[src/rtl/reminder_timekeeper.sv]
// 24-hour timekeeper driven by a 1 Hz divider level, plus a sticky water-reminder countdown.
// Optional snooze support is compiled in with `define REMINDER_SNOOZE_EN.
module reminder_timekeeper #(
  parameter int INTERVAL_MIN = 60,
  parameter int SNOOZE_MIN   = 10
) (
  input  logic       clk,
  input  logic       reset,
  input  logic       tick,
  input  logic       load,
  input  logic [4:0] set_hour,
  input  logic [5:0] set_min,
  input  logic       ack,
  input  logic       snooze,
  output logic [4:0] hours,
  output logic [5:0] minutes,
  output logic [5:0] seconds,
  output logic       remind,
  output logic [6:0] mins_left,
  output logic [1:0] o_dbg_state
);

  localparam logic [6:0] LP_INTERVAL = 7'(INTERVAL_MIN);
  localparam logic [6:0] LP_SNOOZE   = 7'(SNOOZE_MIN);

`ifdef REMINDER_SNOOZE_EN
  typedef enum logic [1:0] {
    ST_COUNT  = 2'd0,
    ST_ALERT  = 2'd1,
    ST_SNOOZE = 2'd2
  } state_t;
`else
  typedef enum logic [1:0] {
    ST_COUNT = 2'd0,
    ST_ALERT = 2'd1
  } state_t;
  logic w_unused_snooze;
  assign w_unused_snooze = ^{snooze, LP_SNOOZE};
`endif

  logic       r_tick_d;
  logic [4:0] r_hours;
  logic [5:0] r_minutes;
  logic [5:0] r_seconds;
  state_t     r_state;
  state_t     w_state_nxt;
  logic       r_remind;
  logic       w_remind_nxt;
  logic [6:0] r_mins_left;
  logic [6:0] w_mins_left_nxt;

  logic w_sec_pulse;
  logic w_load_ok;
  logic w_min_carry;

  // r_tick_d resets high so a tick already high at reset release is not an edge.
  assign w_sec_pulse = tick & ~r_tick_d;
  assign w_load_ok   = load & (set_hour <= 5'd23) & (set_min <= 6'd59);
  // A valid load discards the coincident second, so no minute carry either.
  assign w_min_carry = w_sec_pulse & ~w_load_ok & (r_seconds == 6'd59);

  always_ff @(posedge clk) begin
    if (reset) begin
      r_tick_d  <= 1'b1;
      r_hours   <= 5'd0;
      r_minutes <= 6'd0;
      r_seconds <= 6'd0;
    end else begin
      r_tick_d <= tick;
      if (w_load_ok) begin
        r_hours   <= set_hour;
        r_minutes <= set_min;
        r_seconds <= 6'd0;
      end else if (w_sec_pulse) begin
        if (r_seconds == 6'd59) begin
          r_seconds <= 6'd0;
          if (r_minutes == 6'd59) begin
            r_minutes <= 6'd0;
            r_hours   <= (r_hours == 5'd23) ? 5'd0 : r_hours + 5'd1;
          end else begin
            r_minutes <= r_minutes + 6'd1;
          end
        end else begin
          r_seconds <= r_seconds + 6'd1;
        end
      end
    end
  end

  always_ff @(posedge clk) begin
    if (reset) begin
      r_state     <= ST_COUNT;
      r_remind    <= 1'b0;
      r_mins_left <= LP_INTERVAL;
    end else begin
      r_state     <= w_state_nxt;
      r_remind    <= w_remind_nxt;
      r_mins_left <= w_mins_left_nxt;
    end
  end

  always_comb begin
    w_state_nxt     = r_state;
    w_remind_nxt    = r_remind;
    w_mins_left_nxt = r_mins_left;
    case (r_state)
      ST_COUNT: begin
        if (w_min_carry) begin
          if (r_mins_left > 7'd1) begin
            w_mins_left_nxt = r_mins_left - 7'd1;
          end else if (r_mins_left == 7'd1) begin
            w_mins_left_nxt = 7'd0;
            w_state_nxt     = ST_ALERT;
            w_remind_nxt    = 1'b1;
          end
        end
      end
      ST_ALERT: begin
        // ack beats both a coincident carry and snooze.
        if (ack) begin
          w_state_nxt     = ST_COUNT;
          w_remind_nxt    = 1'b0;
          w_mins_left_nxt = LP_INTERVAL;
`ifdef REMINDER_SNOOZE_EN
        end else if (snooze) begin
          w_state_nxt     = ST_SNOOZE;
          w_remind_nxt    = 1'b0;
          w_mins_left_nxt = LP_SNOOZE;
`endif
        end else begin
          w_remind_nxt    = 1'b1;
          w_mins_left_nxt = 7'd0;
        end
      end
`ifdef REMINDER_SNOOZE_EN
      ST_SNOOZE: begin
        if (ack) begin
          w_state_nxt     = ST_COUNT;
          w_remind_nxt    = 1'b0;
          w_mins_left_nxt = LP_INTERVAL;
        end else if (w_min_carry) begin
          if (r_mins_left > 7'd1) begin
            w_mins_left_nxt = r_mins_left - 7'd1;
          end else if (r_mins_left == 7'd1) begin
            w_mins_left_nxt = 7'd0;
            w_state_nxt     = ST_ALERT;
            w_remind_nxt    = 1'b1;
          end
        end
      end
`endif
      default: begin
        w_state_nxt     = ST_COUNT;
        w_remind_nxt    = 1'b0;
        w_mins_left_nxt = LP_INTERVAL;
      end
    endcase
  end

  assign hours       = r_hours;
  assign minutes     = r_minutes;
  assign seconds     = r_seconds;
  assign remind      = r_remind;
  assign mins_left   = r_mins_left;
  assign o_dbg_state = r_state;

endmodule
[config.mk]
export PLATFORM = ihp-sg13g2
export DESIGN_NAME = reminder_timekeeper
export DESIGN_NICKNAME = d
export VERILOG_FILES = /design/src/rtl/reminder_timekeeper.sv
export SDC_FILE = /design/constraint.sdc
export NUM_CORES = 1
export LEC_CHECK = 0
export BUFFER_PORTS_ARGS = -buffer_cell sg13g2_buf_4
export CAP_MARGIN = 30
export CORE_MARGIN = 20
export CORE_UTILIZATION = 59
export CTS_BUF_LIST = sg13g2_buf_8
export CTS_CLUSTER_DIAMETER = 50
export DETAILED_ROUTE_END_ITERATION = 10
export HOLD_SLACK_MARGIN = 0.1
export PLACE_DENSITY_LB_ADDON = 0.15
export SLEW_MARGIN = 15
export SYNTH_ARGS = -nofsm -noshare
export SYNTH_HDL_FRONTEND = slang
export SYNTH_SLANG_ARGS = --single-unit
[constraint.sdc]
create_clock -name clk -period 3.1 [get_ports clk]
set_input_delay 0.31 -clock clk [delete_from_list [all_inputs] [get_ports clk]]
set_output_delay 0.31 -clock clk [all_outputs]
set_load 0.05 [all_outputs]
==> results of run 1 <==
## how the worst min path moves through the flow
stage / start / endpoint / slack (ns) / depth (start not counted)
after floorplan: r_tick_d$_SDFF_PP1_ / seconds[0]$_SDFFE_PP0P_ / 0.32 / 3
after global placement: remind$_SDFFE_PP0P_ / remind$_SDFFE_PP0P_ / 0.29 / 2
after detailed placement: mins_left[6]$_SDFFE_PP0P_ / mins_left[6]$_SDFFE_PP0P_ / 0.31 / 1
after CTS: remind$_SDFFE_PP0P_ / remind$_SDFFE_PP0P_ / 0.32 / 2
after global routing: mins_left[6]$_SDFFE_PP0P_ / mins_left[6]$_SDFFE_PP0P_ / 0.34 / 1
final: remind$_SDFFE_PP0P_ / remind$_SDFFE_PP0P_ / 0.32 / 2
## cells in the final DEF, fill, tap and decap left out
| master | n |
|---|---|
| a21oi_1 | 14 |
| a221oi_1 | 3 |
| a22oi_1 | 2 |
| and2_1 | 3 |
| and3_1 | 3 |
| buf_1 | 6 |
| buf_4 | 41 |
| buf_8 | 5 |
| dfrbpq_1 | 27 |
| inv_1 | 11 |
| mux2_1 | 4 |
| nand2_1 | 15 |
| nand2b_1 | 4 |
| nand3_1 | 7 |
| nand3b_1 | 1 |
| nand4_1 | 7 |
| nor2_1 | 12 |
| nor2b_1 | 9 |
| nor3_1 | 5 |
| nor3_2 | 2 |
| nor4_1 | 3 |
| nor4_2 | 2 |
| o21ai_1 | 18 |
| or2_1 | 6 |
| or3_1 | 2 |
| or4_1 | 2 |
| tiehi | 27 |
| tielo | 1 |
| xnor2_1 | 4 |
| xor2_1 | 5 |
## worst min-delay path, delay by kind of cell, from the launching register on
kind                   cells  cell delay, ns
flip-flops                 1            0.18
AO/OA/AOI/OAI              1            0.06
buffers and inverters      1            0.03
## sequential cells by signal (all words and copies together), names as in the netlist
signal / count
o_dbg_state: 1
seconds: 6
minutes: 6
hours: 5
r_tick_d: 1
mins_left: 7
remind: 1
## cell type report
| type | count | area (µm²) | area share [%] |
|---|---|---|---|
| Inverter | 10 | 54.43 | 1.473 |
| Multi-Input combinational cell | 133 | 1354 | 36.62 |
| Clock buffer | 5 | 117.9 | 3.191 |
| Sequential cell | 27 | 1323 | 35.79 |
| Tie cell | 28 | 203.2 | 5.498 |
| Clock inverter | 1 | 5.443 | 0.1473 |
| Timing Repair Buffer | 47 | 638.7 | 17.28 |
## logic make-up (layout without fill, tap and decap cells)
family	after synthesis	count (layout)
muxes	4	4
other	2	28
and+or+nand+nor	83	83
DFF	27	27
AOI/OAI and AO/OA	37	37
xor gates and xnor gates	9	9
buffers and inverters	16	63
## routing by layer
metal | global-route usage, % | wire (µm) | part of all wire (%) | vias to the layer above
Metal3 | 9.459 | 2263 | 38 | 64
Metal4 | 0 | 251 | 4.2 | 0
Metal2 | 20.68 | 3426 | 58 | 666
Metal5 | 0 | 0 | 0 | -
Metal1 | - | - | - | 766
## through the flow
step	instances	setup WS, ns	area [µm²]	total power, mW
2_1_floorplan	204	1.734	2992	0.5314
3_3_place_gp	245	1.499	3573	0.5616
3_5_place_dp	245	1.435	3573	0.5638
4_1_cts	251	1.577	3696	0.7668
5_1_grt	251	1.420	3696	0.7855
6_report	251	1.552	3696	0.7631
## where the power goes
part / switching, mW / internal, mW / total, mW
Clock: 0.0813 / 0.120 / 0.201
Sequential: 0.00812 / 0.476 / 0.484
Combinational: 0.0466 / 0.0306 / 0.0773
Total: 0.136 / 0.627 / 0.763
==> impl_metrics.tcl, run 1 <==
set metrics [dict create \
    clock.fmax_ghz 0.6459 \
    crit_type "input pin to flip-flop" \
    io_pins 44 \
    synth_xor_area_share_pct 4.660 \
    antenna_found_initial 0 \
    cts_made_buffers 5 \
    drive_gt1_share_pct 19.92 \
    rows 17 \
    fillerInstances 173 \
    synth-seq-cells 27 \
    fp.dieH_um 108.9 \
    crit_fanout 8 \
    drt_wl_total_mm 5.940 \
    rr_endpoint "hours[4]$_SDFFE_PP0P_" \
    worstSetupPathDepth 6 \
    ff2ff_setup_slack_ns 1.56 \
    fin_setup_tns_ns 0 \
    initialDrtViolationCount 140 \
    netlist.area_leader.share_pct 47.19 \
    dpl.hpwl_mm 4.703 \
    synthTopCellsByArea "dfrbpq_1, o21ai_1, a21oi_1" \
    yosysUniqueCellTypes 29 \
    min_period_ns 1.548 \
    hold_viol_final 0 \
    track_usage_pct 7.155 \
    cts_hold_buf 0 \
    drt_first_pass_iters 4 \
    drv_cap 0 \
    ant_nets 0 \
    start_kind "input pin" \
    synthTopCellsByCount "dfrbpq_1, o21ai_1, nand2_1, a21oi_1, nor2_1" \
    finalWeightedCongestion 0.5134 \
    skew_ns 0.0009316 \
    grt_max_degree 9 \
    synth_flop_cell "dfrbpq_1" \
    synth_top_area_cell "dfrbpq_1" \
    syn_inst 178 \
    grt_pass1_vias 1458 \
    fanout_violations 0 \
    cts_resized 0 \
    cts_setup_buffers 0 \
    yosys.area_share.simple_pct 28.35 \
    crit_start "tick" \
    outcome "completed" \
    finalCritPeriodShare_pct 49.95 \
    path_clk_slew_ns 0.03 \
    htreeDepth 2 \
    reg2reg_from "seconds[0]$_SDFFE_PP0P_" \
    crit_buf_inv 1 \
    ir_worst_vdd_uv 3934 \
    cpMaxStageDelayCell "nor3_2" \
    end_kind "flip-flop" \
    grt_overflow 0 \
    synth_compound_area_share_pct 12.68 \
    num_antenna_cells 0 \
    clkLatencyLatePin_ns 0.14 \
    cts_tree "done" \
    path_cells "buf_4 -> nand3b_1 -> nor3_2 -> nand3_1 -> o21ai_1 -> mux2_1" \
    fin_util_pct 83.79 \
    worst-slew-pin-transition_ns 0.3558 \
    fin_nets 269 \
    drc 0 \
    ctsLongestPathBuffers 2 \
    critical-path-top-delay-family "simple AND/OR/NAND/NOR gates" \
    yosysMostFrequentCell "dfrbpq_1" \
    avgSynthCellArea_um2 15.75 \
    power_density_nw_per_um2 206.5 \
    num_vias 1496 \
    synth_mux_area_share_pct 2.589 \
    clock-root-buffer "buf_8" \
    slew_viol_final 0 \
    critPathArrivalTime_ns 1.57 \
    areaGrowthSynthToFinish_pct 31.84 \
    die-area_um2 11870 \
    routedWlPerCell_um 23.67 \
    viasPerCell 5.960 \
    n_tap_cell 0 \
    grt_pass1_wl_mm 9.381 \
    port_buffers 41 \
    fp.dieW_um 108.9 \
    slew_headroom_pct 85.81 \
    endpoint "hours[4]$_SDFFE_PP0P_" \
    seq_area_frac_synth_pct 47.19 \
    max_stage_delay_ns 0.31 \
    cp.required_ns 3.13 \
    rr_worst_depth 5 \
    core_um2 4411 \
    setup-violations-final 0 \
    min_path_type "flip-flop to flip-flop" \
    synth_comb_area_leader "simple AND/OR/NAND/NOR gates" \
    yosys_warnings 1 \
    cellLeakagePower_nw 69.94 \
    synth_area_um2 2803 \
    rsz0062_at_grt "false" \
    start_util_pct 63.55 \
    clock_sinks 27 \
    whs_ns 0.3151 \
]
Power figures use the tool's default switching activity.
==> inputs of run 2 (changes only) <==
--- a/config.mk
+++ b/config.mk
@@ -8,7 +8,7 @@
 export BUFFER_PORTS_ARGS = -buffer_cell sg13g2_buf_4
 export CAP_MARGIN = 30
 export CORE_MARGIN = 20
-export CORE_UTILIZATION = 59
+export CORE_UTILIZATION = 50
 export CTS_BUF_LIST = sg13g2_buf_8
 export CTS_CLUSTER_DIAMETER = 50
 export DETAILED_ROUTE_END_ITERATION = 10
==> constraint.sdc (replaced) <==
create_clock -name clk -period 1.4 [get_ports clk]
set_input_delay 0.14 -clock clk [delete_from_list [all_inputs] [get_ports clk]]
set_output_delay 0.14 -clock clk [all_outputs]
set_load 0.05 [all_outputs]
==> run 2 against run 1 <==
Compared with the run above:
- clock skew rose by 0.00076 ns
- largest power group unchanged
- via count fell by 6.4%
- global-route usage fell by 0.96 points
- highest routed layer unchanged
- largest cell class unchanged
==> impl_metrics.tcl, run 2 (same netlist as run 1, synthesis figures left out) <==
set metrics [dict create \
    clock_sinks 27 \
    start_util_pct 52.46 \
    crit_type "flip-flop to flip-flop" \
    final_cell_mix "buf_4, dfrbpq_1, tiehi" \
    clock-root-buffer "buf_8" \
    crit_fanout 5 \
    areaGrowthSynthToFinish_pct 34.63 \
    path_clk_slew_ns 0.03 \
    whs_ns 0.1581 \
    clock.fmax_ghz 0.7861 \
    min_path_type "input pin to flip-flop" \
    clkLatencyLatePin_ns 0.15 \
    fp.dieW_um 114.9 \
    drv_cap 0 \
    wl_metal3_mm 2.418 \
    largest_reg_flops 7 \
    port_buffers 41 \
    drt_first_pass_iters 4 \
    initialDrtViolationCount 49 \
    grt_overflow 0 \
    dpl.hpwl_mm 4.499 \
    grt_max_degree 9 \
    fin_util_pct 70.63 \
    setup-violations-final 0 \
    dr_wl_metal4_um 26 \
    slew_viol_final 0 \
    layout_setup_ws_ns 0.1279 \
    worst-slew-pin-transition_ns 0.2459 \
    finalCritPeriodShare_pct 90.86 \
    slew_headroom_pct 90.19 \
    routedLengthmetal2_mm 3.061 \
    ctsLongestPathBuffers 2 \
    stdcell_count 261 \
    track_usage_pct 6.199 \
    drc 0 \
    start_kind "flip-flop" \
    critPathArrivalTime_ns 1.29 \
    outcome "completed" \
    skew_ns 0.001687 \
    hold_viol_final 0 \
    cts_made_buffers 5 \
    drive_gt1_share_pct 19.92 \
    grt_pass1_vias 1475 \
    io_pins 44 \
    power_density_nw_per_um2 449.6 \
    cp.required_ns 1.42 \
    cts_hold_buf 0 \
    die-area_um2 13200 \
    rsz0062_at_grt "false" \
    fin_setup_tns_ns 0 \
    htreeDepth 2 \
    grt_pass1_wl_mm 8.841 \
    fanout_violations 0 \
    min_period_ns 1.272 \
    num_vias 1401 \
    ant_nets 0 \
    ir_worst_vdd_uv 4103 \
    routedWlPerCell_um 21.10 \
    fin_nets 279 \
    antenna_found_initial 0 \
    finalWeightedCongestion 0.5050 \
    viasPerCell 5.368 \
    num_antenna_cells 0 \
    core_um2 5343 \
    final_common_cell "buf_4" \
    end_kind "flip-flop" \
    rows 19 \
    n_tap_cell 0 \
    drt_wl_total_mm 5.506 \
    cellLeakagePower_nw 115.9 \
    cts_tree "done" \
    fillerInstances 282 \
    fp.dieH_um 114.9 \
    dp.cells 254 \
    place_ws_ns 0.05929 \
]
-- run 2: cell types whose count changed in the layout (fill, tap and decap cells not counted) --
cell,change
nand2_1,-1
nand2_2,+1
buf_2,+1
buf_1,+9
-- run 2: cell type report --
type | instances | area [µm²] | area share (%)
clock inverters | 1 | 5.443 | 0.1442
clock buffers | 5 | 117.9 | 3.125
tie cells | 28 | 203.2 | 5.385
inverters | 10 | 54.43 | 1.442
flip-flops and latches | 27 | 1323 | 35.05
repair buffers | 57 | 713.1 | 18.89
multi-input cells | 133 | 1357 | 35.96
-- run 2: worst max-delay path, stage by stage (launching register included) --
cell      delay (ns)
dfrbpq_1        0.20
nand3b_1        0.19
or4_1           0.29
nor4_1          0.18
mux2_1          0.20
o21ai_1         0.08
-- run 2: per-layer routing --
metal   track usage (%)  share of wire, %
Metal5                0                 0
Metal4                0              0.47
Metal3            9.921                44
Metal2            15.55                56
-- run 2: final timing paths --
kind                                               from                         to  slack, ns  cells past startpoint
worst max register to register  seconds[0]$_SDFFE_PP0P_  mins_left[4]$_SDFFE_PP1P_       0.13                      5
worst max-delay path            seconds[0]$_SDFFE_PP0P_  mins_left[4]$_SDFFE_PP1P_       0.13                      5
worst min-delay path                                ack        remind$_SDFFE_PP0P_       0.16                      2
worst min register to register      remind$_SDFFE_PP0P_        remind$_SDFFE_PP0P_       0.30                      2
-- run 2: repair_timing --
action	in CTS	in global routing
setup endpoints to repair	0	3
gates resized for setup	0	1
setup buffers	0	1
-- run 2: stage by stage --
| step | power (mW) | area, µm² |
|---|---|---|
| 2_1_floorplan | 1.177 | 2992 |
| 3_3_place_gp | 1.246 | 3638 |
| 3_5_place_dp | 1.248 | 3638 |
| 4_1_cts | 1.711 | 3761 |
| 5_1_grt | 1.757 | 3774 |
| 6_report | 1.697 | 3774 |
-- run 2: power breakdown --
part | switching (mW) | internal [mW]
clock network | 0.191 | 0.266
logic | 0.0992 | 0.0684
registers | 0.0173 | 1.05
==> inputs of run 3 (changes only) <==
--- a/config.mk
+++ b/config.mk
@@ -13,7 +13,7 @@
 export CTS_CLUSTER_DIAMETER = 50
 export DETAILED_ROUTE_END_ITERATION = 10
 export HOLD_SLACK_MARGIN = 0.1
-export PLACE_DENSITY_LB_ADDON = 0.15
+export PLACE_DENSITY_LB_ADDON = 0.1
 export SLEW_MARGIN = 15
 export SYNTH_ARGS = -nofsm -noshare
 export SYNTH_HDL_FRONTEND = slang
==> run 3 against run 2 <==
Compared with the run above:
- global-route usage grew 0.10 points
- flip-flop and latch count did not move
- cell area grew 1.5%
- largest power group unchanged
- highest routed layer unchanged
==> impl_metrics.tcl, run 3 (same netlist as run 1, synthesis figures left out) <==
set metrics [dict create \
    stdcell_count 268 \
    grt_pass1_vias 1492 \
    fin_setup_tns_ns 0 \
    routedWlPerCell_um 22.13 \
    worstHoldStart "ack" \
    cts_made_buffers 5 \
    slew_viol_final 0 \
    grt_overflow 0 \
    port_buffers 41 \
    start_kind "flip-flop" \
    max_stage_delay_ns 0.22 \
    num_antenna_cells 0 \
    fanout_violations 0 \
    clock.fmax_ghz 0.7636 \
    track_usage_pct 6.303 \
    fin_nets 286 \
    antenna_found_initial 0 \
    num_vias 1483 \
    power_density_nw_per_um2 441.5 \
    clock_sinks 27 \
    initialDrtViolationCount 78 \
    largest_reg_flops 7 \
    drt_wl_total_mm 5.930 \
    hold_viol_final 0 \
    outcome "completed" \
    reg2reg_from "seconds[3]$_SDFFE_PP0P_" \
    rsz0062_at_grt "false" \
    clock-root-buffer "buf_8" \
    ir_worst_vdd_uv 4551 \
    drv_cap 0 \
    path_clk_slew_ns 0.03 \
    cpMaxStageDelayCell "dfrbpq_1" \
    setup-violations-final 0 \
    grt_max_degree 9 \
    final_common_cell "buf_4" \
    fp.dieW_um 114.9 \
    core_um2 5343 \
    skew_ns 0.002064 \
    die-area_um2 13200 \
    final_cell_mix "buf_4, dfrbpq_1, tiehi" \
    path_cells "nand2_1 -> nor3_2 -> nand3_1 -> o21ai_1 -> mux2_1" \
    io_pins 44 \
    crit_type "flip-flop to flip-flop" \
    critPathArrivalTime_ns 1.33 \
    finalCritPeriodShare_pct 93.54 \
    finalWeightedCongestion 0.4933 \
    drive_gt1_share_pct 19.40 \
    viasPerCell 5.534 \
    grt_pass1_wl_mm 8.992 \
    rows 19 \
    final_area_um2 3832 \
    layout_setup_ws_ns 0.09047 \
    n_tap_cell 0 \
    cellLeakagePower_nw 119.9 \
    cts_hold_buf 0 \
    start_util_pct 52.46 \
    placed_area_um2 3638 \
    min_period_ns 1.310 \
    dp.cells 254 \
    drc 0 \
    ant_nets 0 \
    cp.required_ns 1.42 \
    areaGrowthSynthToFinish_pct 36.70 \
    place_ws_ns 0.007713 \
    clkLatencyLatePin_ns 0.14 \
    ff2ff_setup_slack_ns 0.09 \
    critical-path-top-delay-family "simple AND/OR/NAND/NOR gates" \
    fp.dieH_um 114.9 \
    slew_headroom_pct 89.13 \
    cts_tree "done" \
    drt_first_pass_iters 4 \
    crit_fanout 5 \
    htreeDepth 2 \
    ctsLongestPathBuffers 2 \
    dpl.hpwl_mm 4.695 \
    end_kind "flip-flop" \
    crit_buf_inv 0 \
    worst-slew-pin-transition_ns 0.2726 \
    crit_start "seconds[3]$_SDFFE_PP0P_" \
    min_path_type "input pin to flip-flop" \
]
run 3: what timing repair did:
action / CTS / global route
setup buffers: 3 / 5
gates resized for setup: 0 / 1
pin swaps: 1 / 5
setup endpoints to repair: 1 / 7
run 3: area by class of cell:
type,instances,area [µm²]
fillers,256,1511
inverters,10,54.43
multi-input cells,133,1364
clock inverters,1,5.443
clock buffers,5,117.9
repair buffers,64,763.9
flip-flops and latches,27,1323
tie cells,28,203.2
run 3: final timing paths:
check,end,cells after the start
worst max-delay path,hours[4]$_SDFFE_PP0P_,5
worst min-delay path,remind$_SDFFE_PP0P_,2
worst max register to register,hours[4]$_SDFFE_PP0P_,5
worst min register to register,mins_left[4]$_SDFFE_PP1P_,1
run 3: where the power goes:
part	internal, mW	switching (mW)
Combinational	0.0692	0.103
Sequential	1.05	0.0170
Clock	0.266	0.183
run 3: worst reg2reg max path, delay by kind of cell, from the launching register on:
kind	cells	stage delay [ns]
compound gates	1	0.18
flops	1	0.22
mux	1	0.21
simple gates	3	0.57
run 3: through the flow:
| stage | power (mW) | utilization (%) | hold slack, ns |
|---|---|---|---|
| 6_report | 1.692 | 71.71 | 0.1607 |
| 4_1_cts | 1.703 | 70.80 | 0.1572 |
| 5_1_grt | 1.742 | 71.71 | 0.1702 |
| 2_1_floorplan | 1.177 | - | 0.1958 |
| 3_5_place_dp | 1.249 | 68.08 | 0.2984 |
| 3_3_place_gp | 1.246 | 68.08 | 0.2927 |
run 3: metal layers:
layer	track usage, %	wire length, µm	up-vias
Metal1	-	-	798
Metal2	15.93	3271	657
Metal3	10.01	2558	28
Metal4	0	100	0
Metal5	0	0	-
